Note: the PDK is modified. The flow below ran on IHP SG13G2 with a modified .lib file, in which the cells' delays, pin capacitances and power were randomly rescaled. The results are therefore not those of the original IHP SG13G2. The other PDK files (.lef, .gds, wire RC) are unchanged.

$ cat config.mk
export PLATFORM = ihp-sg13g2
export DESIGN_NAME = deal_sequencer
export DESIGN_NICKNAME = d
export VERILOG_FILES = /design/src/rtl/deal_sequencer.sv
export SDC_FILE = /design/constraint.sdc
export NUM_CORES = 1
export LEC_CHECK = 0
export ABC_CLOCK_PERIOD_IN_PS = 5400
export BUFFER_PORTS_ARGS = -buffer_cell sg13g2_buf_2
export CORE_MARGIN = 25
export CORE_UTILIZATION = 55
export DETAILED_ROUTE_END_ITERATION = 7
export GPL_TIMING_DRIVEN = 0
export LIB_FILES = /design/modified/sg13g2_stdcell_typ_1p20V_25C.lib
export PLACE_DENSITY = 0.82
export RECOVER_POWER = 25
export SYNTH_ARGS = -nofsm -noshare
export SYNTH_HDL_FRONTEND = slang
export SYNTH_SLANG_ARGS = --single-unit
export TNS_END_PERCENT = 5
$ cat constraint.sdc
create_clock -name slow_clock -period 5.4 [get_ports slow_clock]
set_input_delay 0.54 -clock slow_clock [delete_from_list [all_inputs] [get_ports slow_clock]]
set_output_delay 0.54 -clock slow_clock [all_outputs]
set_load 0.01 [all_outputs]
$ cat src/rtl/deal_sequencer.sv
`default_nettype none
// +------------------------------------------------------------------------+
// | Module   : deal_sequencer                                              |
// | Purpose  : Baccarat card-writing datapath. Deals up to six cards into  |
// |            the player/dealer hand registers in table order, applies    |
// |            the third-card rules, and produces the running hand scores  |
// |            and the registered win flags.                               |
// | Ports    : slow_clock      - sole clock, rising edge                   |
// |            resetb          - asynchronous active-low reset             |
// |            start           - one-cycle pulse, begins a new hand        |
// |            step            - one-cycle pulse, advances deal one action |
// |            ext_card[3:0]   - external card source (DEAL_EXT_CARD_EN)   |
// |            pcard1..3[3:0]  - player cards (0 = none, 1..13 = rank)     |
// |            dcard1..3[3:0]  - dealer cards, same encoding               |
// |            pscore, dscore  - hand scores 0..9 (combinational)          |
// |            player_win,     - result flags, both high on a tie          |
// |            dealer_win                                                  |
// |            done            - hand complete                             |
// |            busy            - hand in progress                          |
// | Config   : `DEAL_EXT_CARD_EN - replaces the internal rank counter with |
// |            the ext_card input; out-of-range ranks make step a no-op.   |
// | Revision : 1.0 - initial release                                       |
// +------------------------------------------------------------------------+
module deal_sequencer (
  input  logic       slow_clock,
  input  logic       resetb,
  input  logic       start,
  input  logic       step,
`ifdef DEAL_EXT_CARD_EN
  input  logic [3:0] ext_card,
`endif
  output logic [3:0] pcard1,
  output logic [3:0] pcard2,
  output logic [3:0] pcard3,
  output logic [3:0] dcard1,
  output logic [3:0] dcard2,
  output logic [3:0] dcard3,
  output logic [3:0] pscore,
  output logic [3:0] dscore,
  output logic       player_win,
  output logic       dealer_win,
  output logic       done,
  output logic       busy
);

  localparam logic [2:0] S_IDLE    = 3'd0;
  localparam logic [2:0] S_P1      = 3'd1;
  localparam logic [2:0] S_D1      = 3'd2;
  localparam logic [2:0] S_P2      = 3'd3;
  localparam logic [2:0] S_D2      = 3'd4;
  localparam logic [2:0] S_DECIDE  = 3'd5;
  localparam logic [2:0] S_BANKER3 = 3'd6;
  localparam logic [2:0] S_DONE    = 3'd7;

  logic [2:0] state;
  logic [2:0] state_nxt;
  logic [3:0] card_src;
  logic       src_valid;
  logic       ld_p1, ld_p2, ld_p3, ld_d1, ld_d2, ld_d3;
  logic       enter_done;
  logic [3:0] dscore_final;

  // Rank -> baccarat value: face value for 1..9, zero for 10..13 and empty.
  function automatic logic [3:0] card_value(input logic [3:0] rank);
    card_value = (rank >= 4'd1 && rank <= 4'd9) ? rank : 4'd0;
  endfunction

  // Full 6-bit sum (max 27) reduced mod 10 without truncating first.
  function automatic logic [3:0] hand_score(input logic [3:0] c1,
                                            input logic [3:0] c2,
                                            input logic [3:0] c3);
    logic [5:0] sum;
    sum = {2'b00, card_value(c1)} + {2'b00, card_value(c2)}
        + {2'b00, card_value(c3)};
    if (sum >= 6'd20)
      hand_score = 4'(sum - 6'd20);
    else if (sum >= 6'd10)
      hand_score = 4'(sum - 6'd10);
    else
      hand_score = sum[3:0];
  endfunction

  // Banker third-card rule, indexed by banker score and player third value.
  function automatic logic banker_draws(input logic [3:0] bs,
                                        input logic [3:0] v);
    case (bs)
      4'd0, 4'd1, 4'd2: banker_draws = 1'b1;
      4'd3:             banker_draws = (v != 4'd8);
      4'd4:             banker_draws = (v >= 4'd2) && (v <= 4'd7);
      4'd5:             banker_draws = (v >= 4'd4) && (v <= 4'd7);
      4'd6:             banker_draws = (v >= 4'd6) && (v <= 4'd7);
      default:          banker_draws = 1'b0;
    endcase
  endfunction

`ifdef DEAL_EXT_CARD_EN
  assign card_src  = ext_card;
  assign src_valid = (ext_card >= 4'd1) && (ext_card <= 4'd13);
`else
  // Free-running rank source 1..13; a step captures its pre-edge value.
  logic [3:0] counter;

  always_ff @(posedge slow_clock or negedge resetb) begin
    if (!resetb)
      counter <= 4'd1;
    else if (counter == 4'd13)
      counter <= 4'd1;
    else
      counter <= counter + 4'd1;
  end

  assign card_src  = counter;
  assign src_valid = 1'b1;
`endif

  assign pscore = hand_score(pcard1, pcard2, pcard3);
  assign dscore = hand_score(dcard1, dcard2, dcard3);

  always_comb begin
    state_nxt = state;
    ld_p1     = 1'b0;
    ld_p2     = 1'b0;
    ld_p3     = 1'b0;
    ld_d1     = 1'b0;
    ld_d2     = 1'b0;
    ld_d3     = 1'b0;
    if (start) begin
      state_nxt = S_P1;
    end else if (step && src_valid) begin
      case (state)
        S_P1: begin ld_p1 = 1'b1; state_nxt = S_D1;     end
        S_D1: begin ld_d1 = 1'b1; state_nxt = S_P2;     end
        S_P2: begin ld_p2 = 1'b1; state_nxt = S_D2;     end
        S_D2: begin ld_d2 = 1'b1; state_nxt = S_DECIDE; end
        S_DECIDE: begin
          if (pscore >= 4'd8 || dscore >= 4'd8) begin
            state_nxt = S_DONE;
          end else if (pscore <= 4'd5) begin
            ld_p3     = 1'b1;
            state_nxt = S_BANKER3;
          end else begin
            ld_d3     = (dscore <= 4'd5);
            state_nxt = S_DONE;
          end
        end
        S_BANKER3: begin
          ld_d3     = banker_draws(dscore, card_value(pcard3));
          state_nxt = S_DONE;
        end
        default: state_nxt = state;
      endcase
    end
  end

  // Win flags are registered on the same edge that may load dcard3, so the
  // comparison must use the dealer score including that incoming card.
  assign enter_done   = (state_nxt == S_DONE) && (state != S_DONE);
  assign dscore_final = hand_score(dcard1, dcard2, ld_d3 ? card_src : dcard3);

  always_ff @(posedge slow_clock or negedge resetb) begin
    if (!resetb) begin
      state      <= S_IDLE;
      pcard1     <= 4'd0;
      pcard2     <= 4'd0;
      pcard3     <= 4'd0;
      dcard1     <= 4'd0;
      dcard2     <= 4'd0;
      dcard3     <= 4'd0;
      player_win <= 1'b0;
      dealer_win <= 1'b0;
      done       <= 1'b0;
      busy       <= 1'b0;
    end else begin
      state <= state_nxt;
      if (start) begin
        pcard1     <= 4'd0;
        pcard2     <= 4'd0;
        pcard3     <= 4'd0;
        dcard1     <= 4'd0;
        dcard2     <= 4'd0;
        dcard3     <= 4'd0;
        player_win <= 1'b0;
        dealer_win <= 1'b0;
        done       <= 1'b0;
        busy       <= 1'b1;
      end else begin
        if (ld_p1) pcard1 <= card_src;
        if (ld_p2) pcard2 <= card_src;
        if (ld_p3) pcard3 <= card_src;
        if (ld_d1) dcard1 <= card_src;
        if (ld_d2) dcard2 <= card_src;
        if (ld_d3) dcard3 <= card_src;
        if (enter_done) begin
          done       <= 1'b1;
          busy       <= 1'b0;
          player_win <= (pscore >= dscore_final);
          dealer_win <= (dscore_final >= pscore);
        end
      end
    end
  end

endmodule
`default_nettype wire
$ cat ihp-sg13g2_excerpts/config.mk
# From ihp-sg13g2/config.mk (excerpt)
# The design's config.mk overrides what is set with ?=.
export DONT_USE_CELLS += \
sg13g2_lgcp_1 \
sg13g2_sighold \
sg13g2_slgcp_1 \
sg13g2_dfrbp_2
export IO_PLACER_V ?= Metal2
export IO_PLACER_H ?= Metal3
export CORE_MARGIN ?= 17.5
export PLACE_DENSITY ?= 0.65
export MIN_ROUTING_LAYER    ?= Metal2
export MAX_ROUTING_LAYER    ?= Metal5
$ cat ihp-sg13g2_excerpts/tech.lef
# From ihp-sg13g2/lef/sg13g2_tech.lef (excerpt)
LAYER Metal1
  TYPE ROUTING ;
  DIRECTION HORIZONTAL ;
  PITCH 0.42 ;
  WIDTH 0.16 ;
END Metal1
LAYER Metal2
  TYPE ROUTING ;
  DIRECTION VERTICAL ;
  PITCH 0.48 ;
  WIDTH 0.20 ;
END Metal2
LAYER Metal3
  TYPE ROUTING ;
  DIRECTION HORIZONTAL ;
  PITCH 0.42 ;
  WIDTH 0.20 ;
END Metal3
LAYER Metal4
  TYPE ROUTING ;
  DIRECTION VERTICAL ;
  PITCH 0.48 ;
  WIDTH 0.20 ;
END Metal4
LAYER Metal5
  TYPE ROUTING ;
  DIRECTION HORIZONTAL ;
  PITCH 0.42 ;
  WIDTH 0.20 ;
END Metal5
# From ihp-sg13g2/lef/sg13g2_stdcell.lef (excerpt)
SITE CoreSite
  CLASS CORE ;
  SIZE 0.48 BY 3.78 ;
END CoreSite
$ cat ihp-sg13g2_excerpts/setRC.tcl
# From ihp-sg13g2/setRC.tcl (excerpt)
# Resistance in kohm and capacitance in pF, per um of wire. Final timing uses extracted values instead.
set_layer_rc -layer Metal2 -resistance 2.53519E-03 -capacitance 1.69121E-04
set_layer_rc -layer Metal3 -resistance 1.54329E-03 -capacitance 1.82832E-04
set_layer_rc -layer Metal4 -resistance 6.31424E-04 -capacitance 1.66454E-04
set_layer_rc -layer Metal5 -resistance 6.84051E-04 -capacitance 8.57431E-05
set_wire_rc -signal -resistance 2.07259E-03 -capacitance 1.73072E-04
set_wire_rc -clock -resistance 2.48603E-03 -capacitance 1.44812E-04
$ cat ihp-sg13g2_excerpts/modified/cells.lib
/* Modified .lib (not the original IHP SG13G2 values) */
/* An excerpt, not the whole library; the values are the modified ones that the flow read. It holds,
   for a selection of cell families, the type with the most total area after synthesis of the first
   run. It also covers part of the worst setup path after layout of the first run. Some of that
   path's arcs have their delay table, with only the index points near the path's slews and loads.
   Of an arc's conditions, only those that set its delay on the path are kept. Further tables are
   examples, with their first few index points only. Everything else is left out. */
/* /design/modified/sg13g2_stdcell_typ_1p20V_25C.lib (modified) */
library (sg13g2_stdcell_typ_1p20V_25C) {
  delay_model : table_lookup;
  capacitive_load_unit (1,pf);
  leakage_power_unit : "1pW";
  time_unit : "1ns";
  voltage_unit : "1V";
  nom_voltage : 1.2;
  power_lut_template (POWER_7x7ds1) {
    variable_1 : input_transition_time;
    variable_2 : total_output_net_capacitance;
  }
  lu_table_template (TIMING_DELAY_7x7ds1) {
    variable_1 : input_net_transition;
    variable_2 : total_output_net_capacitance;
  }
  power_lut_template (passive_POWER_7x1ds1) {
    variable_1 : input_transition_time;
  }
  cell (sg13g2_a21oi_1) {
    area : 9.072;
    cell_leakage_power : 115.622;
    pin (Y) {
      direction : "output";
      function : "!((A1*A2)+B1)";
      internal_power () {
        related_pin : "B1";
        rise_power (POWER_7x7ds1) {
          index_1 ("0.0186, 0.0966, 0.174");
          index_2 ("0.001, 0.0234");
          values ( \
            "0.00284417, 0.00341164", \
            "0.00276878, 0.00309601", \
            "0.00296408, 0.00299893" \
          );
        }
      }
    }
    pin (A1) {
      direction : "input";
      capacitance : 0.00343587;
      rise_capacitance : 0.00340395;
      fall_capacitance : 0.00346779;
    }
    pin (A2) {
      direction : "input";
      capacitance : 0.00347642;
      rise_capacitance : 0.00352923;
      fall_capacitance : 0.0034236;
    }
    pin (B1) {
      direction : "input";
      capacitance : 0.00328125;
      rise_capacitance : 0.00336163;
      fall_capacitance : 0.00320088;
    }
  }
  cell (sg13g2_a221oi_1) {
    area : 14.5152;
    pin (Y) {
      direction : "output";
      function : "!((A1*A2)+(B1*B2)+C1)";
      timing () {
        related_pin : "B1";
        timing_sense : negative_unate;
        timing_type : combinational;
        when : "(A1 * !A2 * B2 * !C1)";
        cell_rise (TIMING_DELAY_7x7ds1) {
          index_1 ("0.0186, 0.0966");
          index_2 ("0.001, 0.0234");
          values ( \
            "0.0715767, 0.222174", \
            "0.0915788, 0.244463" \
          );
        }
      }
    }
    pin (A1) {
      direction : "input";
      capacitance : 0.00338187;
      rise_capacitance : 0.00335302;
      fall_capacitance : 0.00341071;
    }
    pin (A2) {
      direction : "input";
      capacitance : 0.00342282;
      rise_capacitance : 0.00347787;
      fall_capacitance : 0.00336778;
    }
    pin (B1) {
      direction : "input";
      capacitance : 0.00333396;
      rise_capacitance : 0.00332448;
      fall_capacitance : 0.00334345;
    }
    pin (B2) {
      direction : "input";
      capacitance : 0.00344347;
      rise_capacitance : 0.00351718;
      fall_capacitance : 0.00336977;
    }
    pin (C1) {
      direction : "input";
      capacitance : 0.00325573;
      rise_capacitance : 0.00334404;
      fall_capacitance : 0.00316741;
    }
  }
  cell (sg13g2_and2_1) {
    area : 9.072;
    cell_leakage_power : 247.698;
    pin (X) {
      direction : "output";
      function : "(A*B)";
    }
    pin (A) {
      direction : "input";
      capacitance : 0.00289852;
      rise_capacitance : 0.00290058;
      fall_capacitance : 0.00289644;
    }
    pin (B) {
      direction : "input";
      capacitance : 0.00289118;
      rise_capacitance : 0.00295203;
      fall_capacitance : 0.00283032;
    }
  }
  cell (sg13g2_and3_1) {
    area : 12.7008;
    pin (X) {
      direction : "output";
      function : "(A*B*C)";
      timing () {
        related_pin : "B";
        timing_sense : positive_unate;
        timing_type : combinational;
        cell_rise (TIMING_DELAY_7x7ds1) {
          index_1 ("0.174, 0.3294");
          index_2 ("0.001, 0.0234");
          values ( \
            "0.146454, 0.221193", \
            "0.179066, 0.256792" \
          );
        }
      }
    }
    pin (A) {
      direction : "input";
      capacitance : 0.00289072;
      rise_capacitance : 0.0028826;
      fall_capacitance : 0.00289883;
    }
    pin (B) {
      direction : "input";
      capacitance : 0.00286643;
      rise_capacitance : 0.00291444;
      fall_capacitance : 0.00281841;
    }
    pin (C) {
      direction : "input";
      capacitance : 0.00287563;
      rise_capacitance : 0.00293734;
      fall_capacitance : 0.00281392;
    }
  }
  cell (sg13g2_buf_1) {
    area : 7.2576;
    cell_leakage_power : 184.229;
    pin (X) {
      direction : "output";
      function : "A";
    }
    pin (A) {
      direction : "input";
      capacitance : 0.00217285;
      rise_capacitance : 0.00220102;
      fall_capacitance : 0.00214469;
    }
  }
  cell (sg13g2_buf_16) {
    area : 45.36;
    pin (X) {
      direction : "output";
      function : "A";
      timing () {
        related_pin : "A";
        timing_sense : positive_unate;
        timing_type : combinational;
        cell_fall (TIMING_DELAY_7x7ds1) {
          index_1 ("0.0186, 0.0966");
          index_2 ("0.001, 0.3744, 0.624");
          values ( \
            "0.060598, 0.124378, 0.1587", \
            "0.0961507, 0.161172, 0.19541" \
          );
        }
      }
    }
    pin (A) {
      direction : "input";
      capacitance : 0.0163679;
      rise_capacitance : 0.0166424;
      fall_capacitance : 0.0160934;
    }
  }
  cell (sg13g2_dfrbpq_1) {
    area : 48.9888;
    cell_leakage_power : 944.455;
    pin (Q) {
      direction : "output";
      function : "IQ";
      timing () {
        related_pin : "CLK";
        timing_sense : non_unate;
        timing_type : rising_edge;
        cell_fall (TIMING_DELAY_7x7ds1) {
          index_1 ("0.0186, 0.0966, 0.174");
          index_2 ("0.001, 0.0234");
          values ( \
            "0.154285, 0.209118", \
            "0.191894, 0.246853", \
            "0.217177, 0.272107" \
          );
        }
      }
    }
    pin (CLK) {
      direction : "input";
      capacitance : 0.00276968;
      rise_capacitance : 0.00296935;
      fall_capacitance : 0.00253673;
      internal_power () {
        rise_power (passive_POWER_7x1ds1) {
          index_1 ("0.0186, 0.0966");
          values ( \
            "0.0174539, 0.0168436" \
          );
        }
      }
    }
    pin (D) {
      direction : "input";
      capacitance : 0.00141962;
      rise_capacitance : 0.00140953;
      fall_capacitance : 0.00142972;
    }
    pin (RESET_B) {
      direction : "input";
      capacitance : 0.00508666;
      rise_capacitance : 0.00509659;
      fall_capacitance : 0.00507838;
    }
    ff (IQ,IQN) {
      clear : "RESET_B'";
      clocked_on : "CLK";
      next_state : "D";
    }
  }
  cell (sg13g2_inv_1) {
    area : 5.4432;
    cell_leakage_power : 83.7943;
    pin (Y) {
      direction : "output";
      function : "!(A)";
      timing () {
        related_pin : "A";
        timing_sense : negative_unate;
        timing_type : combinational;
        cell_rise (TIMING_DELAY_7x7ds1) {
          index_1 ("0.0186, 0.0966");
          index_2 ("0.001, 0.0234");
          values ( \
            "0.0261172, 0.107819", \
            "0.0505884, 0.161771" \
          );
        }
      }
    }
    pin (A) {
      direction : "input";
      capacitance : 0.0030395;
      rise_capacitance : 0.00309435;
      fall_capacitance : 0.00298465;
    }
  }
  cell (sg13g2_mux2_1) {
    area : 18.144;
    cell_leakage_power : 529.629;
    pin (X) {
      direction : "output";
      function : "(!S*A0)+(S*A1)";
      timing () {
        related_pin : "S";
        timing_sense : negative_unate;
        timing_type : combinational;
        when : "(A0 * !A1)";
        cell_fall (TIMING_DELAY_7x7ds1) {
          index_1 ("0.0966, 0.174, 0.3294");
          index_2 ("0.001, 0.0234");
          values ( \
            "0.20639, 0.285596", \
            "0.231919, 0.310984", \
            "0.268538, 0.347716" \
          );
        }
      }
    }
    pin (A0) {
      direction : "input";
      capacitance : 0.00255811;
      rise_capacitance : 0.00259717;
      fall_capacitance : 0.00251903;
    }
    pin (A1) {
      direction : "input";
      capacitance : 0.00265384;
      rise_capacitance : 0.00269275;
      fall_capacitance : 0.00261493;
    }
    pin (S) {
      direction : "input";
      capacitance : 0.00464629;
      rise_capacitance : 0.00468886;
      fall_capacitance : 0.00460371;
    }
  }
  cell (sg13g2_nand2_1) {
    area : 7.2576;
    cell_leakage_power : 115.369;
    pin (Y) {
      direction : "output";
      function : "!(A*B)";
    }
    pin (A) {
      direction : "input";
      capacitance : 0.0031168;
      rise_capacitance : 0.00316185;
      fall_capacitance : 0.00307176;
    }
    pin (B) {
      direction : "input";
      capacitance : 0.00321637;
      rise_capacitance : 0.00334371;
      fall_capacitance : 0.00308902;
    }
  }
  cell (sg13g2_nand4_1) {
    area : 10.8864;
    pin (Y) {
      direction : "output";
      function : "!(A*B*C*D)";
      timing () {
        related_pin : "D";
        timing_sense : negative_unate;
        timing_type : combinational;
        cell_fall (TIMING_DELAY_7x7ds1) {
          index_1 ("0.174, 0.3294");
          index_2 ("0.001, 0.0234");
          values ( \
            "0.099935, 0.247614", \
            "0.120467, 0.279672" \
          );
        }
      }
    }
    pin (A) {
      direction : "input";
      capacitance : 0.00310071;
      rise_capacitance : 0.00313467;
      fall_capacitance : 0.00306675;
    }
    pin (B) {
      direction : "input";
      capacitance : 0.00325117;
      rise_capacitance : 0.00335554;
      fall_capacitance : 0.00314679;
    }
    pin (C) {
      direction : "input";
      capacitance : 0.0032714;
      rise_capacitance : 0.00338949;
      fall_capacitance : 0.0031533;
    }
    pin (D) {
      direction : "input";
      capacitance : 0.00323929;
      rise_capacitance : 0.00337097;
      fall_capacitance : 0.00310761;
    }
  }
  cell (sg13g2_nor2_1) {
    area : 7.2576;
    cell_leakage_power : 144.287;
    pin (Y) {
      direction : "output";
      function : "!(A+B)";
      internal_power () {
        related_pin : "B";
        rise_power (POWER_7x7ds1) {
          index_1 ("0.0186, 0.0966, 0.174");
          index_2 ("0.001, 0.0234, 0.039");
          values ( \
            "0.00334937, 0.00397583, 0.00397959", \
            "0.00322429, 0.00359603, 0.00364929", \
            "0.00345534, 0.00356287, 0.00359142" \
          );
        }
      }
    }
    pin (A) {
      direction : "input";
      capacitance : 0.0040441;
      rise_capacitance : 0.0040062;
      fall_capacitance : 0.00408201;
    }
    pin (B) {
      direction : "input";
      capacitance : 0.00388235;
      rise_capacitance : 0.00398038;
      fall_capacitance : 0.0037843;
    }
  }
  cell (sg13g2_nor3_1) {
    area : 9.072;
    pin (Y) {
      direction : "output";
      function : "!(A+B+C)";
      timing () {
        related_pin : "A";
        timing_sense : negative_unate;
        timing_type : combinational;
        cell_rise (TIMING_DELAY_7x7ds1) {
          index_1 ("0.0186, 0.0966");
          index_2 ("0.001, 0.0234");
          values ( \
            "0.0598779, 0.21497", \
            "0.0798252, 0.236328" \
          );
        }
      }
    }
    pin (A) {
      direction : "input";
      capacitance : 0.0040046;
      rise_capacitance : 0.00395027;
      fall_capacitance : 0.00405892;
    }
    pin (B) {
      direction : "input";
      capacitance : 0.00401961;
      rise_capacitance : 0.00400682;
      fall_capacitance : 0.0040324;
    }
    pin (C) {
      direction : "input";
      capacitance : 0.00385535;
      rise_capacitance : 0.00395832;
      fall_capacitance : 0.00375238;
    }
  }
  cell (sg13g2_o21ai_1) {
    area : 9.072;
    cell_leakage_power : 151.968;
    pin (Y) {
      direction : "output";
      function : "!((A1+A2)*B1)";
      timing () {
        related_pin : "A2";
        timing_sense : negative_unate;
        timing_type : combinational;
        cell_rise (TIMING_DELAY_7x7ds1) {
          index_1 ("0.0966, 0.174");
          index_2 ("0.001, 0.0234, 0.039");
          values ( \
            "0.108114, 0.30995, 0.442451", \
            "0.133507, 0.352758, 0.485797" \
          );
        }
      }
    }
    pin (A1) {
      direction : "input";
      capacitance : 0.00380985;
      rise_capacitance : 0.00391452;
      fall_capacitance : 0.00370518;
    }
    pin (A2) {
      direction : "input";
      capacitance : 0.00377488;
      rise_capacitance : 0.00398612;
      fall_capacitance : 0.00356364;
    }
    pin (B1) {
      direction : "input";
      capacitance : 0.00362688;
      rise_capacitance : 0.00372857;
      fall_capacitance : 0.00352519;
    }
  }
  cell (sg13g2_or2_1) {
    area : 9.072;
    cell_leakage_power : 166.598;
    pin (X) {
      direction : "output";
      function : "(A+B)";
    }
    pin (A) {
      direction : "input";
      capacitance : 0.00278969;
      rise_capacitance : 0.00277901;
      fall_capacitance : 0.00280035;
    }
    pin (B) {
      direction : "input";
      capacitance : 0.00259575;
      rise_capacitance : 0.00265432;
      fall_capacitance : 0.00253716;
    }
  }
  cell (sg13g2_or4_1) {
    area : 14.5152;
    pin (X) {
      direction : "output";
      function : "(A+B+C+D)";
      timing () {
        related_pin : "C";
        timing_sense : positive_unate;
        timing_type : combinational;
        cell_rise (TIMING_DELAY_7x7ds1) {
          index_1 ("0.0966, 0.174");
          index_2 ("0.001, 0.0234");
          values ( \
            "0.12024, 0.199484", \
            "0.150875, 0.231611" \
          );
        }
      }
    }
    pin (A) {
      direction : "input";
      capacitance : 0.00292427;
      rise_capacitance : 0.00293915;
      fall_capacitance : 0.00290939;
    }
    pin (B) {
      direction : "input";
      capacitance : 0.00282178;
      rise_capacitance : 0.00286144;
      fall_capacitance : 0.00278213;
    }
    pin (C) {
      direction : "input";
      capacitance : 0.00278476;
      rise_capacitance : 0.00284237;
      fall_capacitance : 0.00272716;
    }
    pin (D) {
      direction : "input";
      capacitance : 0.00269199;
      rise_capacitance : 0.00280982;
      fall_capacitance : 0.00257415;
    }
  }
  cell (sg13g2_xnor2_1) {
    area : 14.5152;
    cell_leakage_power : 233.72;
    pin (Y) {
      direction : "output";
      function : "!(A^B)";
      timing () {
        related_pin : "B";
        timing_sense : non_unate;
        timing_type : combinational;
        cell_rise (TIMING_DELAY_7x7ds1) {
          index_1 ("0.0186, 0.0966");
          index_2 ("0.001, 0.0234");
          values ( \
            "0.0433688, 0.165793", \
            "0.069404, 0.198925" \
          );
        }
      }
    }
    pin (A) {
      direction : "input";
      capacitance : 0.0062964;
      rise_capacitance : 0.00633358;
      fall_capacitance : 0.00625923;
    }
    pin (B) {
      direction : "input";
      capacitance : 0.00569891;
      rise_capacitance : 0.00572276;
      fall_capacitance : 0.00567505;
    }
  }
}
The following results are with the modified .lib, not the original.
**Cells and area after synthesis of the first run, for the excerpt's cell types**

Cells by type:

| cell | count | total area (um^2) |
|---|---|---|
| dfrbpq_1 | 35 | 1714.6 |
| nor2_1 | 65 | 471.7 |
| a21oi_1 | 43 | 390.1 |
| mux2_1 | 21 | 381.0 |
| nand2_1 | 48 | 348.4 |
| o21ai_1 | 36 | 326.6 |
| xnor2_1 | 20 | 290.3 |
| a221oi_1 | 19 | 275.8 |
| buf_1 | 27 | 196.0 |
| and2_1 | 19 | 172.4 |
| nor3_1 | 13 | 117.9 |
| nand4_1 | 9 | 98.0 |
| and3_1 | 6 | 76.2 |
| or2_1 | 8 | 72.6 |
| inv_1 | 12 | 65.3 |
| buf_16 | 1 | 45.4 |
| or4_1 | 3 | 43.5 |
| types not in the excerpt (23) | 151 | 1707.0 |
| all cells | 536 | 6792.8 |

**Cell delays on the worst setup path of the routed design of the first run**

Loads are pin plus wire capacitance. Wire resistance can move a delay away from a plain table lookup.

- Path type: reg-to-reg
- Launch clock arrival: 0.2085 ns

Arc by arc:

| cell | pins | edge in and out | wire delay to the input (ns) | slew at the input (ns) | fanout | load capacitance (pF) | arc delay (ns) |
|---|---|---|---|---|---|---|---|
| dfrbpq_1 | CLK -> Q | rise -> fall | 0.0000 | 0.0386 | 2 | 0.0206 | 0.2119 |
| buf_16 | A -> X | fall -> fall | 0.0001 | 0.0709 | 7 | 0.0413 | 0.0912 |
| o21ai_1 | A1 -> Y | fall -> rise | 0.0008 | 0.0241 | 4 | 0.0182 | 0.2325 |
| nand4_1 | D -> Y | rise -> fall | 0.0002 | 0.2539 | 1 | 0.0028 | 0.1230 |
| buf_2 | A -> X | fall -> fall | 0.0000 | 0.0712 | 5 | 0.0296 | 0.1191 |
| nor3_1 | A -> Y | fall -> rise | 0.0005 | 0.0557 | 2 | 0.0103 | 0.1343 |
| mux2_1 | S -> X | rise -> fall | 0.0000 | 0.1386 | 2 | 0.0142 | 0.2667 |
| xnor2_1 | B -> Y | fall -> rise | 0.0001 | 0.0809 | 2 | 0.0108 | 0.1199 |
| buf_2 | A -> X | rise -> rise | 0.0001 | 0.1111 | 3 | 0.0202 | 0.1227 |
| buf_1 | A -> X | rise -> rise | 0.0002 | 0.0514 | 8 | 0.0514 | 0.1988 |
| a22oi_1 | B2 -> Y | rise -> fall | 0.0006 | 0.2056 | 2 | 0.0127 | 0.1134 |
| nor3_1 | C -> Y | fall -> rise | 0.0002 | 0.0946 | 3 | 0.0218 | 0.2106 |
| [... 4 more ...] | n/a | n/a | n/a | n/a | n/a | n/a | n/a |
| buf_4 | A -> X | fall -> fall | 0.0001 | 0.0630 | 7 | 0.0381 | 0.1050 |
| a221oi_1 | A1 -> Y | fall -> rise | 0.0006 | 0.0418 | 4 | 0.0260 | 0.2539 |
| and3_1 | B -> X | rise -> rise | 0.0007 | 0.2823 | 1 | 0.0096 | 0.1988 |
| buf_8 | A -> X | rise -> rise | 0.0001 | 0.0579 | 5 | 0.0260 | 0.0813 |
| a221oi_1 | C1 -> Y | rise -> fall | 0.0004 | 0.0264 | 1 | 0.0087 | 0.0346 |
| nor4_2 | B -> Y | fall -> rise | 0.0001 | 0.0746 | 7 | 0.0350 | 0.2563 |
| o21ai_1 | A2 -> Y | rise -> fall | 0.0009 | 0.2656 | 3 | 0.0126 | 0.1935 |
| o21ai_1 | A2 -> Y | fall -> rise | 0.0002 | 0.1376 | 2 | 0.0085 | 0.1920 |
| a21oi_1 | B1 -> Y | rise -> fall | 0.0001 | 0.1582 | 1 | 0.0062 | 0.0564 |
| a221oi_1 | B1 -> Y | fall -> rise | 0.0001 | 0.0473 | 2 | 0.0099 | 0.1391 |
| or4_1 | C -> X | rise -> rise | 0.0001 | 0.1395 | 1 | 0.0052 | 0.1522 |
| nand3_1 | B -> Y | rise -> fall | 0.0000 | 0.0437 | 1 | 0.0069 | 0.0776 |

- Data arrival time: 4.2797 ns
- Data required time: 5.4832 ns
- Slack: 1.2034 ns

The following results are with the modified .lib, not the original.
==> results of run 1 <==
## worst max-delay path: cells and delay by family (launching register included)
kind	cells	cell delay, ps
flip-flops	1	210
buffers and inverters	7	760
multiplexers	1	270
XOR/XNOR	1	120
AO/OA/AOI/OAI	9	1260
AND/OR/NAND/NOR	9	1420
## synth_stat cells (4+ instances only)
| cell type | n | area (µm²) |
|---|---|---|
| and2_1 | 19 | 172 |
| inv_1 | 12 | 65.3 |
| nor2b_1 | 28 | 254 |
| buf_1 | 27 | 196 |
| nor2_1 | 65 | 472 |
| or2_1 | 8 | 72.6 |
| nor3_1 | 13 | 118 |
| and4_1 | 4 | 58.1 |
| buf_2 | 11 | 99.8 |
| dfrbpq_1 | 35 | 1710 |
| nor4_1 | 12 | 131 |
| a21oi_1 | 43 | 390 |
| and3_1 | 6 | 76.2 |
| xnor2_1 | 20 | 290 |
| nand4_1 | 9 | 98.0 |
| buf_8 | 5 | 118 |
| nand2_1 | 48 | 348 |
| nand2b_1 | 16 | 145 |
| a221oi_1 | 19 | 276 |
| nand3_1 | 24 | 218 |
| xor2_1 | 13 | 189 |
| o21ai_1 | 36 | 327 |
| a21o_1 | 12 | 152 |
| mux2_1 | 21 | 381 |
| a22oi_1 | 8 | 86.8 |
## sequential cells by signal, summed over array words and instances, names as in the netlist, 3 cells and up
signal	count
pcard2	4
pcard3	4
dcard1	4
dcard3	4
card_src	4
dcard2	4
state	3
pcard1	4
## cells by family after synthesis
kind of cell | after synthesis | share of synthesized area
flip-flops | 35 | 0.252
XOR/XNOR | 33 | 0.0705
buffers and inverters | 59 | 0.0825
AND/OR/NAND/NOR | 268 | 0.352
multiplexers | 22 | 0.0590
AO/OA/AOI/OAI | 119 | 0.183
## stage by stage
step / util / worst slack (ps) / hold WS [ps] / power [µW] / area (µm²)
after global routing: 0.615 / 898 / 299 / 830 / 7450
after CTS: 0.616 / 1310 / 290 / 809 / 7450
final: 0.615 / 1200 / 291 / 809 / 7450
after global placement: 0.589 / 1520 / 275 / 675 / 7130
after floorplan: - / 1920 / 284 / 650 / 6790
after detailed placement: 0.603 / 1320 / 278 / 680 / 7300
## worst paths after layout
check	end	slack (ps)
min	busy	290
max reg2reg	dealer_win	1200
min reg2reg	busy	290
min in group asynchronous	player_win	650
max	dealer_win	1200
max in group asynchronous	dcard2[2]	4220
## layer usage
layer	vias up	routed length, µm
Metal5	-	9
Metal4	2	1050
Metal3	184	6100
Metal2	1929	8290
Metal1	2038	-
## layout make-up
class / instances / area (µm²) / share of cell area
Sequential cell: 35 / 1710 / 0.230
Buffer: 45 / 474 / 0.0636
Timing Repair Buffer: 60 / 497 / 0.0667
Clock buffer: 9 / 131 / 0.0175
Clock inverter: 5 / 27.2 / 0.00365
Multi-Input combinational cell: 442 / 4520 / 0.607
Inverter: 14 / 87.1 / 0.0117
## power breakdown
part | internal (µW) | switching, µW
sequential | 567 | 3.85
combinational | 46.5 | 57.5
clock | 69.9 | 64.2
==> impl_results.md, run 1 <==
- Status: completed
- TNS Setup: 0 ps
- Clk Tree Root Cell: buf_4
- Cells on worst reg2reg path: 27
- Number of global-route vias before repair: 3864
- CP startpoint kind: register
- Commonest non-fill, non-tap cell in the layout: nor2_1
- RD Place Congestion: 0.496
- CP Capture Type: register
- CP peak stage delay: 270 ps
- Pins over their fanout limit: 0
- CP startpoint: dcard2[2]
- DR iter-0 viols: 320
- R2R Path Start: dcard2[2]
- Via count: 4153
- Synth Cell Area: 6790 µm²
- IO Pins: 40
- Worst Hold Depth: 1
- Synth Register Bits: 35
- Metal4 Use GR: 0.00279
- P per Cell Area: 109 nW/µm²
- Slew headroom: 0.832
- VDD IR max: 0.00173 V
- Via-to-Cell Ratio: 6.81
- Max-cap violations: 0
- GR peak layer: Metal2
- DRC Markers: 0
- Synthesized area per cell: 12.7 µm²
- First-pass GRT wire length: 24600 µm
- Port Buf Inserts: 37
- Post-DRT Antenna Nets: 0
- Crit path kind: reg -> reg
- Core region area: 12100 µm²
- Antenna violations before repair: 0
- Arr. time, crit path: 4280 ps
- Most frequent cell on the critical path: a221oi_1
- Post-layout min period: 4200 ps
- CTS max path bufs: 2
- Synth warn: 1
- Layout Cells excl Fill: 610
- Synth cell types: 40
- Mapped Nets: 540
- # diodes: 0
- CTS Hold Bufs: 0
- Worst-path fanout max: 8
- RSZ-0062 raised after global routing: false
- Postcts setup bufs: 0
- Gr ovfl total: 0
- Inst Count DP: 596
- Wire per inst: 25.3 µm
- Worst slew pin tran: 422 ps
- Final slew viol count: 0
- Cells after Synth: 536
- Initial Util: 0.561
- Commonest non-fill, non-tap cells in the layout: 65 x nor2_1, 53 x buf_1, 48 x nand2_1
- Worst Skew: 3.75 ps
- Most used DFF post-synth: dfrbpq_1
- Leakage Power: 0.428 µW
- Hold Fails Final Rpt: 0
- Pin count of the biggest net entering global routing: 9
- CTS resizes: 0
- Gr usage total: 0.0800
- Slowest cell on crit path: mux2_1
- DP Wirelength: 12500 µm
- Die Ht: 161 µm
- CTS tree: done
- CTS Sinks: 35
- Grt Metal3 use: 0.109
- Hold WC Path Type: reg -> reg
- Hold Path Origin: busy
- Number of fill cells in the layout: 697
- Clock Pin Slew Worst Setup and Hold Paths: 40 ps
- Data required, critical path: 5480 ps
- Fin crit share: 0.777
- Final setup viols: 0
- Pre-antenna DRT Iters: 4
- Area Growth Syn to Fin: 9.64%
- Final layout net count: 611
- Share of cells above drive strength 1: 0.120
- Die Wd: 161 µm
- Register area share after synthesis: 0.252
- Rows: 29
- Clock Latency Late Sink: 210 ps
- Die ar.: 26000 µm²
- WL final: 15400 µm
- Tap Cells: 0
- GRT Metal2 Usage: 0.222
- CTS Buf Count: 9
- FMAX: 238 MHz
- H-tree depth: 3
Note: power is estimated with default switching activity, not from simulation.
==> run 2, diff against run 1 <==
--- a/config.mk
+++ b/config.mk
@@ -5,14 +5,14 @@
 export SDC_FILE = /design/constraint.sdc
 export NUM_CORES = 1
 export LEC_CHECK = 0
-export ABC_CLOCK_PERIOD_IN_PS = 5400
+export ABC_CLOCK_PERIOD_IN_PS = 3450
 export BUFFER_PORTS_ARGS = -buffer_cell sg13g2_buf_2
 export CORE_MARGIN = 25
 export CORE_UTILIZATION = 55
 export DETAILED_ROUTE_END_ITERATION = 7
 export GPL_TIMING_DRIVEN = 0
 export LIB_FILES = /design/modified/sg13g2_stdcell_typ_1p20V_25C.lib
-export PLACE_DENSITY = 0.82
+export PLACE_DENSITY = 0.85
 export RECOVER_POWER = 25
 export SYNTH_ARGS = -nofsm -noshare
 export SYNTH_HDL_FRONTEND = slang
==> constraint.sdc (replaced) <==
create_clock -name slow_clock -period 3.45 [get_ports slow_clock]
set_input_delay 0.345 -clock slow_clock [delete_from_list [all_inputs] [get_ports slow_clock]]
set_output_delay 0.345 -clock slow_clock [all_outputs]
set_load 0.01 [all_outputs]
The following results are with the modified .lib, not the original.
==> run 2 against run 1 <==
The flow now finishes with violations (setup timing). Sequential share of layout area is 3.1 points lower. Flip-flop and latch count unchanged. Maximum frequency up 7.7%. Highest routed layer unchanged. Worst hold slack gained 4.9 ps. Sequential power rose by 57%. Total power grew 63%. Global-route usage grew 1.8 points. First-iteration DRC count up 83%. Clock power grew 62%. Combinational power increased by 100%. Non-clock buffer count rose by 132.
==> impl_results.md, run 2 (same netlist as run 1, synthesis figures left out) <==
- Status: finished with violations (was completed)
- Failing checks: setup timing
- Pins over their fanout limit: 0 (unchanged)
- Data required, critical path: 3540 ps (was 5480 ps)
- Area Growth Syn to Fin: 27.5% (was 9.64%)
- RSZ-0062 raised after global routing: true (was false)
- Die Ht: 161 µm (unchanged)
- Worst slew pin tran: 403 ps (was 422 ps)
- Worst Skew: 5.43 ps (was 3.75 ps)
- Post-layout min period: 3890 ps (was 4200 ps)
- Top Metal Used: Metal5 (unchanged)
- R2R Path Start: dcard2[2] (unchanged)
- Rows: 29 (unchanged)
- Post-layout util: 0.715 (was 0.615)
- Hold Path Origin: busy (unchanged)
- Number of fill cells in the layout: 554 (was 697)
- Metal2 wire length: 9790 µm (was 8290 µm)
- Most frequent cell on the critical path: a221oi_1 (unchanged)
- CP Capture Type: register (unchanged)
- Pin count of the biggest net entering global routing: 9 (unchanged)
- Gr usage total: 0.0984 (was 0.0800)
- Arr. time, crit path: 3980 ps (was 4280 ps)
- Clock Latency Late Sink: 210 ps (about the same)
- RD Place Congestion: 0.473 (was 0.496)
- Max-cap violations: 0 (unchanged)
- Commonest non-fill, non-tap cell in the layout: buf_1 (was nor2_1)
- Worst-path fanout max: 6 (was 8)
- Pre-antenna DRT Iters: 7 (was 4)
- IO Pins: 40 (unchanged)
- Die ar.: 26000 µm² (unchanged)
- Antenna violations before repair: 0 (unchanged)
- Crit path kind: reg -> reg (unchanged)
- Place WS: -626 ps (was 1320 ps)
- CTS tree: done (unchanged)
- CP peak stage delay: 280 ps (was 270 ps)
- CTS Buf Count: 9 (unchanged)
- Metal4 wire len: 3010 µm (was 1050 µm)
- Slew headroom: 0.839 (was 0.832)
- Clock Pin Slew Worst Setup and Hold Paths: 40 ps (about the same)
- CP startpoint: dcard2[2] (unchanged)
- Final layout net count: 743 (was 611)
- Commonest non-fill, non-tap cells in the layout: 150 x buf_1, 73 x buf_2, 63 x nor2_1 (was 65 x nor2_1, 53 x buf_1, 48 x nand2_1)
- CTS Sinks: 35 (unchanged)
- Placed cell area: 7310 µm² (was 7300 µm²)
- Power, Total: 1320 µW (was 809 µW)
- Hold WC Path Type: reg -> reg (unchanged)
- Die Wd: 161 µm (unchanged)
- First-pass GRT wire length: 29800 µm (was 24600 µm)
- Via-to-Cell Ratio: 6.89 (was 6.81)
- Metal3 routed WL: 6700 µm (was 6100 µm)
- Share of cells above drive strength 1: 0.183 (was 0.120)
- Fin crit share: 1.13 (was 0.777)
- CTS max path bufs: 2 (unchanged)
- Gr ovfl total: 0 (unchanged)
- Via count: 5126 (was 4153)
- Multi-input gate area: 4640 µm² (was 4520 µm²)
- H-tree depth: 3 (unchanged)
- DR iter-0 viols: 585 (was 320)
- CP startpoint kind: register (unchanged)
- Fin Hold WS: 296 ps (was 291 ps)
- VDD IR max: 0.00381 V (was 0.00173 V)
- Slowest cell on crit path: mux2_1 (unchanged)
- Hold Fails Final Rpt: 0 (unchanged)
- Number of global-route vias before repair: 4565 (was 3864)
- Core region area: 12100 µm² (unchanged)
- Initial Util: 0.561 (unchanged)
- Tap Cells: 0 (unchanged)
- Post-DRT Antenna Nets: 0 (unchanged)
- Final slew viol count: 0 (unchanged)
- Port Buf Inserts: 37 (unchanged)
- DP Wirelength: 12600 µm (was 12500 µm)
- DRC Markers: 0 (unchanged)
- Wire per inst: 26.3 µm (was 25.3 µm)
- # diodes: 0 (unchanged)
- Worst setup margin: -445 ps (was 1200 ps)
- Final setup viols: 10 (was 0)
- Leakage Power: 0.379 µW (was 0.428 µW)
- Clk Tree Root Cell: buf_4 (unchanged)
- P per Cell Area: 153 nW/µm² (was 109 nW/µm²)
- FMAX: 257 MHz (was 238 MHz)
- WL final: 19500 µm (was 15400 µm)
- FF+latch area: 1720 µm² (was 1710 µm²)
- Post-route cell area: 8660 µm² (was 7450 µm²)
## run 2: cell types whose count changed in the layout (fill, tap and decap cells not counted), sizes merged
cell and delta:
buf +134
## run 2: metrics by stage
stage                     setup TNS, ps  cells
after global routing              -3520    744
final                             -1670    744
after detailed placement          -1210    596
after floorplan                       0    536
after global placement             -779    573
after CTS                          -157    725
## run 2: layout make-up
type / instances / area share
plain buffers: 42 / 0.0484
clock inverters: 5 / 0.00314
repair buffers: 195 / 0.186
flip-flops and latches: 35 / 0.199
inverters: 14 / 0.0103
multi-input cells: 442 / 0.536
clock buffers: 11 / 0.0168
## run 2: final timing paths
path                              endpoint  slack (ps)  depth (start not counted)
worst max-delay path            dealer_win        -440                         29
worst min-delay path                  busy         300                          1
worst max register to register  dealer_win        -440                         29
worst min register to register        busy         300                          1
max in group asynchronous       dealer_win        2710                          3
min in group asynchronous        pcard1[1]         610                          3
## run 2: timing repair
| action | in CTS | in global routing |
|---|---|---|
| endpoints found under the setup margin | 2 | 10 |
| hold buffers | 0 | 0 |
| setup buffers | 116 | 21 |
| cloned | 0 | 0 |
| pin swaps | 40 | 29 |
| gates resized for setup | 36 | 24 |
## run 2: power breakdown
part,switching (µW),internal [µW]
clock network,101,116
logic,109,102
registers,6.88,887
total,217,1110
## run 2: critical path: cells and delay by family (launching register included)
family	cells	cell delay [ps]
mux	2	450
flops	1	210
simple gates	7	810
xor+xnor	2	410
compound gates	9	1050
buf+inv	9	860
## run 2: per-layer routing
metal / vias to the layer above / global-route usage
Metal3: 503 / 0.117
Metal4: 10 / 0.0193
Metal1: 2316 / -
Metal5: - / 0
Metal2: 2297 / 0.279
==> run 3, diff against run 2 <==
--- a/config.mk
+++ b/config.mk
@@ -10,7 +10,6 @@
 export CORE_MARGIN = 25
 export CORE_UTILIZATION = 55
 export DETAILED_ROUTE_END_ITERATION = 7
-export GPL_TIMING_DRIVEN = 0
 export LIB_FILES = /design/modified/sg13g2_stdcell_typ_1p20V_25C.lib
 export PLACE_DENSITY = 0.85
 export RECOVER_POWER = 25
The following results are with the modified .lib, not the original.
==> run 3 against run 2 <==
The flow still finishes with violations (setup timing). Die area unchanged. Total power down 3.1%. Sequential share of layout area increased by 1.8 points. Worst hold slack improved by 1.4 ps. Clock power hardly changed. Clock skew barely moved. Core utilization down 5.8 points. Critical path depth is 4 lower. Critical path type unchanged.
==> impl_results.md, run 3 (same netlist as run 1, synthesis figures left out) <==
- Hold EP: busy (unchanged)
- Slew headroom: 0.867 (was 0.839)
- Metal4 wire len: 1900 µm (was 3010 µm)
- CP startpoint kind: register (unchanged)
- DR iter-0 viols: 422 (was 585)
- Hold WC Path Type: reg -> reg (unchanged)
- DRC Markers: 0 (unchanged)
- Worst-path fanout max: 5 (was 6)
- FF+latch area: 1730 µm² (was 1720 µm²)
- Metal2 wire length: 8650 µm (was 9790 µm)
- Metal3 routed WL: 5950 µm (was 6700 µm)
- Post-layout min period: 3520 ps (was 3890 ps)
- Pins over their fanout limit: 0 (unchanged)
- Status: finished with violations (unchanged)
- Top Metal Used: Metal5 (unchanged)
- Data required, critical path: 3540 ps (about the same)
- Tap Cells: 0 (unchanged)
- Multi-input gate area: 4620 µm² (was 4640 µm²)
- CP Capture Type: register (unchanged)
- Clock Pin Slew Worst Setup and Hold Paths: 40 ps (about the same)
- DP Wirelength: 12000 µm (was 12600 µm)
- Post-route cell area: 7950 µm² (was 8660 µm²)
- CP peak stage delay: 240 ps (was 280 ps)
- WL final: 16500 µm (was 19500 µm)
- Hold Path Origin: busy (unchanged)
- Die Wd: 161 µm (unchanged)
- Fin crit share: 1.02 (was 1.13)
- Initial Util: 0.561 (unchanged)
- R2R Path Start: dcard2[1] (was dcard2[2])
- Clock Latency Late Sink: 210 ps (about the same)
- Reg2Reg Setup Slack: -70 ps (was -440 ps)
- CTS tree: done (unchanged)
- Core region area: 12100 µm² (unchanged)
- Number of fill cells in the layout: 610 (was 554)
- Worst slew pin tran: 334 ps (was 403 ps)
- Final setup viols: 2 (was 10)
- Commonest non-fill, non-tap cell in the layout: buf_1 (unchanged)
- Post-DRT Antenna Nets: 0 (unchanged)
- VDD IR max: 0.00315 V (was 0.00381 V)
- Hold Fails Final Rpt: 0 (unchanged)
- Wire per inst: 24.6 µm (was 26.3 µm)
- Gr ovfl total: 0 (unchanged)
- Die ar.: 26000 µm² (unchanged)
- Leakage Power: 0.411 µW (was 0.379 µW)
- Slowest cell on crit path: or3_1 (was mux2_1)
- Via count: 4541 (was 5126)
- H-tree depth: 3 (unchanged)
- Final layout net count: 670 (was 743)
- RSZ-0062 raised after global routing: true (unchanged)
- Placed cell area: 7090 µm² (was 7310 µm²)
- Share of cells above drive strength 1: 0.161 (was 0.183)
- CTS Sinks: 35 (unchanged)
- Crit path kind: reg -> reg (unchanged)
- Port Buf Inserts: 39 (was 37)
- CTS max path bufs: 2 (unchanged)
- Failing checks: setup timing (unchanged)
- Die Ht: 161 µm (unchanged)
- Antenna violations before repair: 0 (unchanged)
- TNS Setup: -133 ps (was -1670 ps)
- Cells on worst reg2reg path: 25 (was 29)
- First-pass GRT wire length: 25100 µm (was 29800 µm)
- Arr. time, crit path: 3610 ps (was 3980 ps)
- RD Place Congestion: 0.516 (was 0.473)
- IO Pins: 40 (unchanged)
- Pin count of the biggest net entering global routing: 9 (unchanged)
- Worst setup margin: -67.0 ps (was -445 ps)
- Worst Skew: 5.61 ps (was 5.43 ps)
- Max-cap violations: 0 (unchanged)
- Area Growth Syn to Fin: 17.1% (was 27.5%)
- R2r endpoint: dealer_win (unchanged)
- Commonest non-fill, non-tap cells in the layout: 107 x buf_1, 64 x nor2_1, 54 x buf_2 (was 150 x buf_1, 73 x buf_2, 63 x nor2_1)
- FMAX: 284 MHz (was 257 MHz)
- # diodes: 0 (unchanged)
- Clk Tree Root Cell: buf_4 (unchanged)
- Final slew viol count: 0 (unchanged)
- CTS Buf Count: 9 (unchanged)
- P per Cell Area: 161 nW/µm² (was 153 nW/µm²)
- Number of global-route vias before repair: 4015 (was 4565)
- Most frequent cell on the critical path: buf_2 (was a221oi_1)
- Via-to-Cell Ratio: 6.77 (was 6.89)
- Pre-antenna DRT Iters: 5 (was 7)
- Rows: 29 (unchanged)
- Gr usage total: 0.0815 (was 0.0984)
- Worst Hold Depth: 1 (unchanged)
## run 3: metrics by stage
step	power (µW)	setup slack [ps]	hold slack (ps)	cells	util
floorplan	1020	0.0158	291	536	-
global placement	1060	25.9	273	585	0.586
detailed placement	1060	-98.3	287	585	0.586
CTS	1280	9.06	301	627	0.623
global route	1320	-246	308	671	0.657
finish	1280	-67.0	298	671	0.657
## run 3: routing by layer
metal,track usage,up-vias
Metal3,0.102,313
Metal5,0,-
Metal4,0.00697,3
Metal2,0.233,2057
Metal1,-,2168
## run 3: power breakdown
group          internal [µW]  switching (µW)
clock                    116             101
combinational           76.9            88.3
sequential               888            11.0
## run 3: worst max-delay path by stage
stage	start	endpoint	slack, ps
6_report	dcard2[1]	dealer_win	-70
5_1_grt	dcard2[3]	player_win	-250
4_1_cts	dcard2[2]	dealer_win	9
3_5_place_dp	dcard1[1]	dealer_win	-100
3_3_place_gp	dcard1[3]	dealer_win	30
2_1_floorplan	dcard1[1]	dealer_win	0.02
## run 3: cell type report
cell class	count	share of cell area
inverters	14	0.0110
clock inverters	5	0.00342
repair buffers	164	0.170
multi-input cells	442	0.580
clock buffers	11	0.0183
flip-flops and latches	35	0.217
## run 3: timing repair
action                                  in CTS  in global routing
setup buffers                               27                 44
hold buffers                                 0                  0
pin swaps                                   20                 35
hold endpoints to repair                     0                  0
gates resized for setup                     18                 21
endpoints found under the setup margin       2                  2
## run 3: worst max-delay path, delay by kind of cell (launching register included)
kind            cells  cell delay (ps)
simple gates        7              950
buf+inv             6              600
compound gates      7              810
xor+xnor            2              290
mux                 3              560
flops               1              200
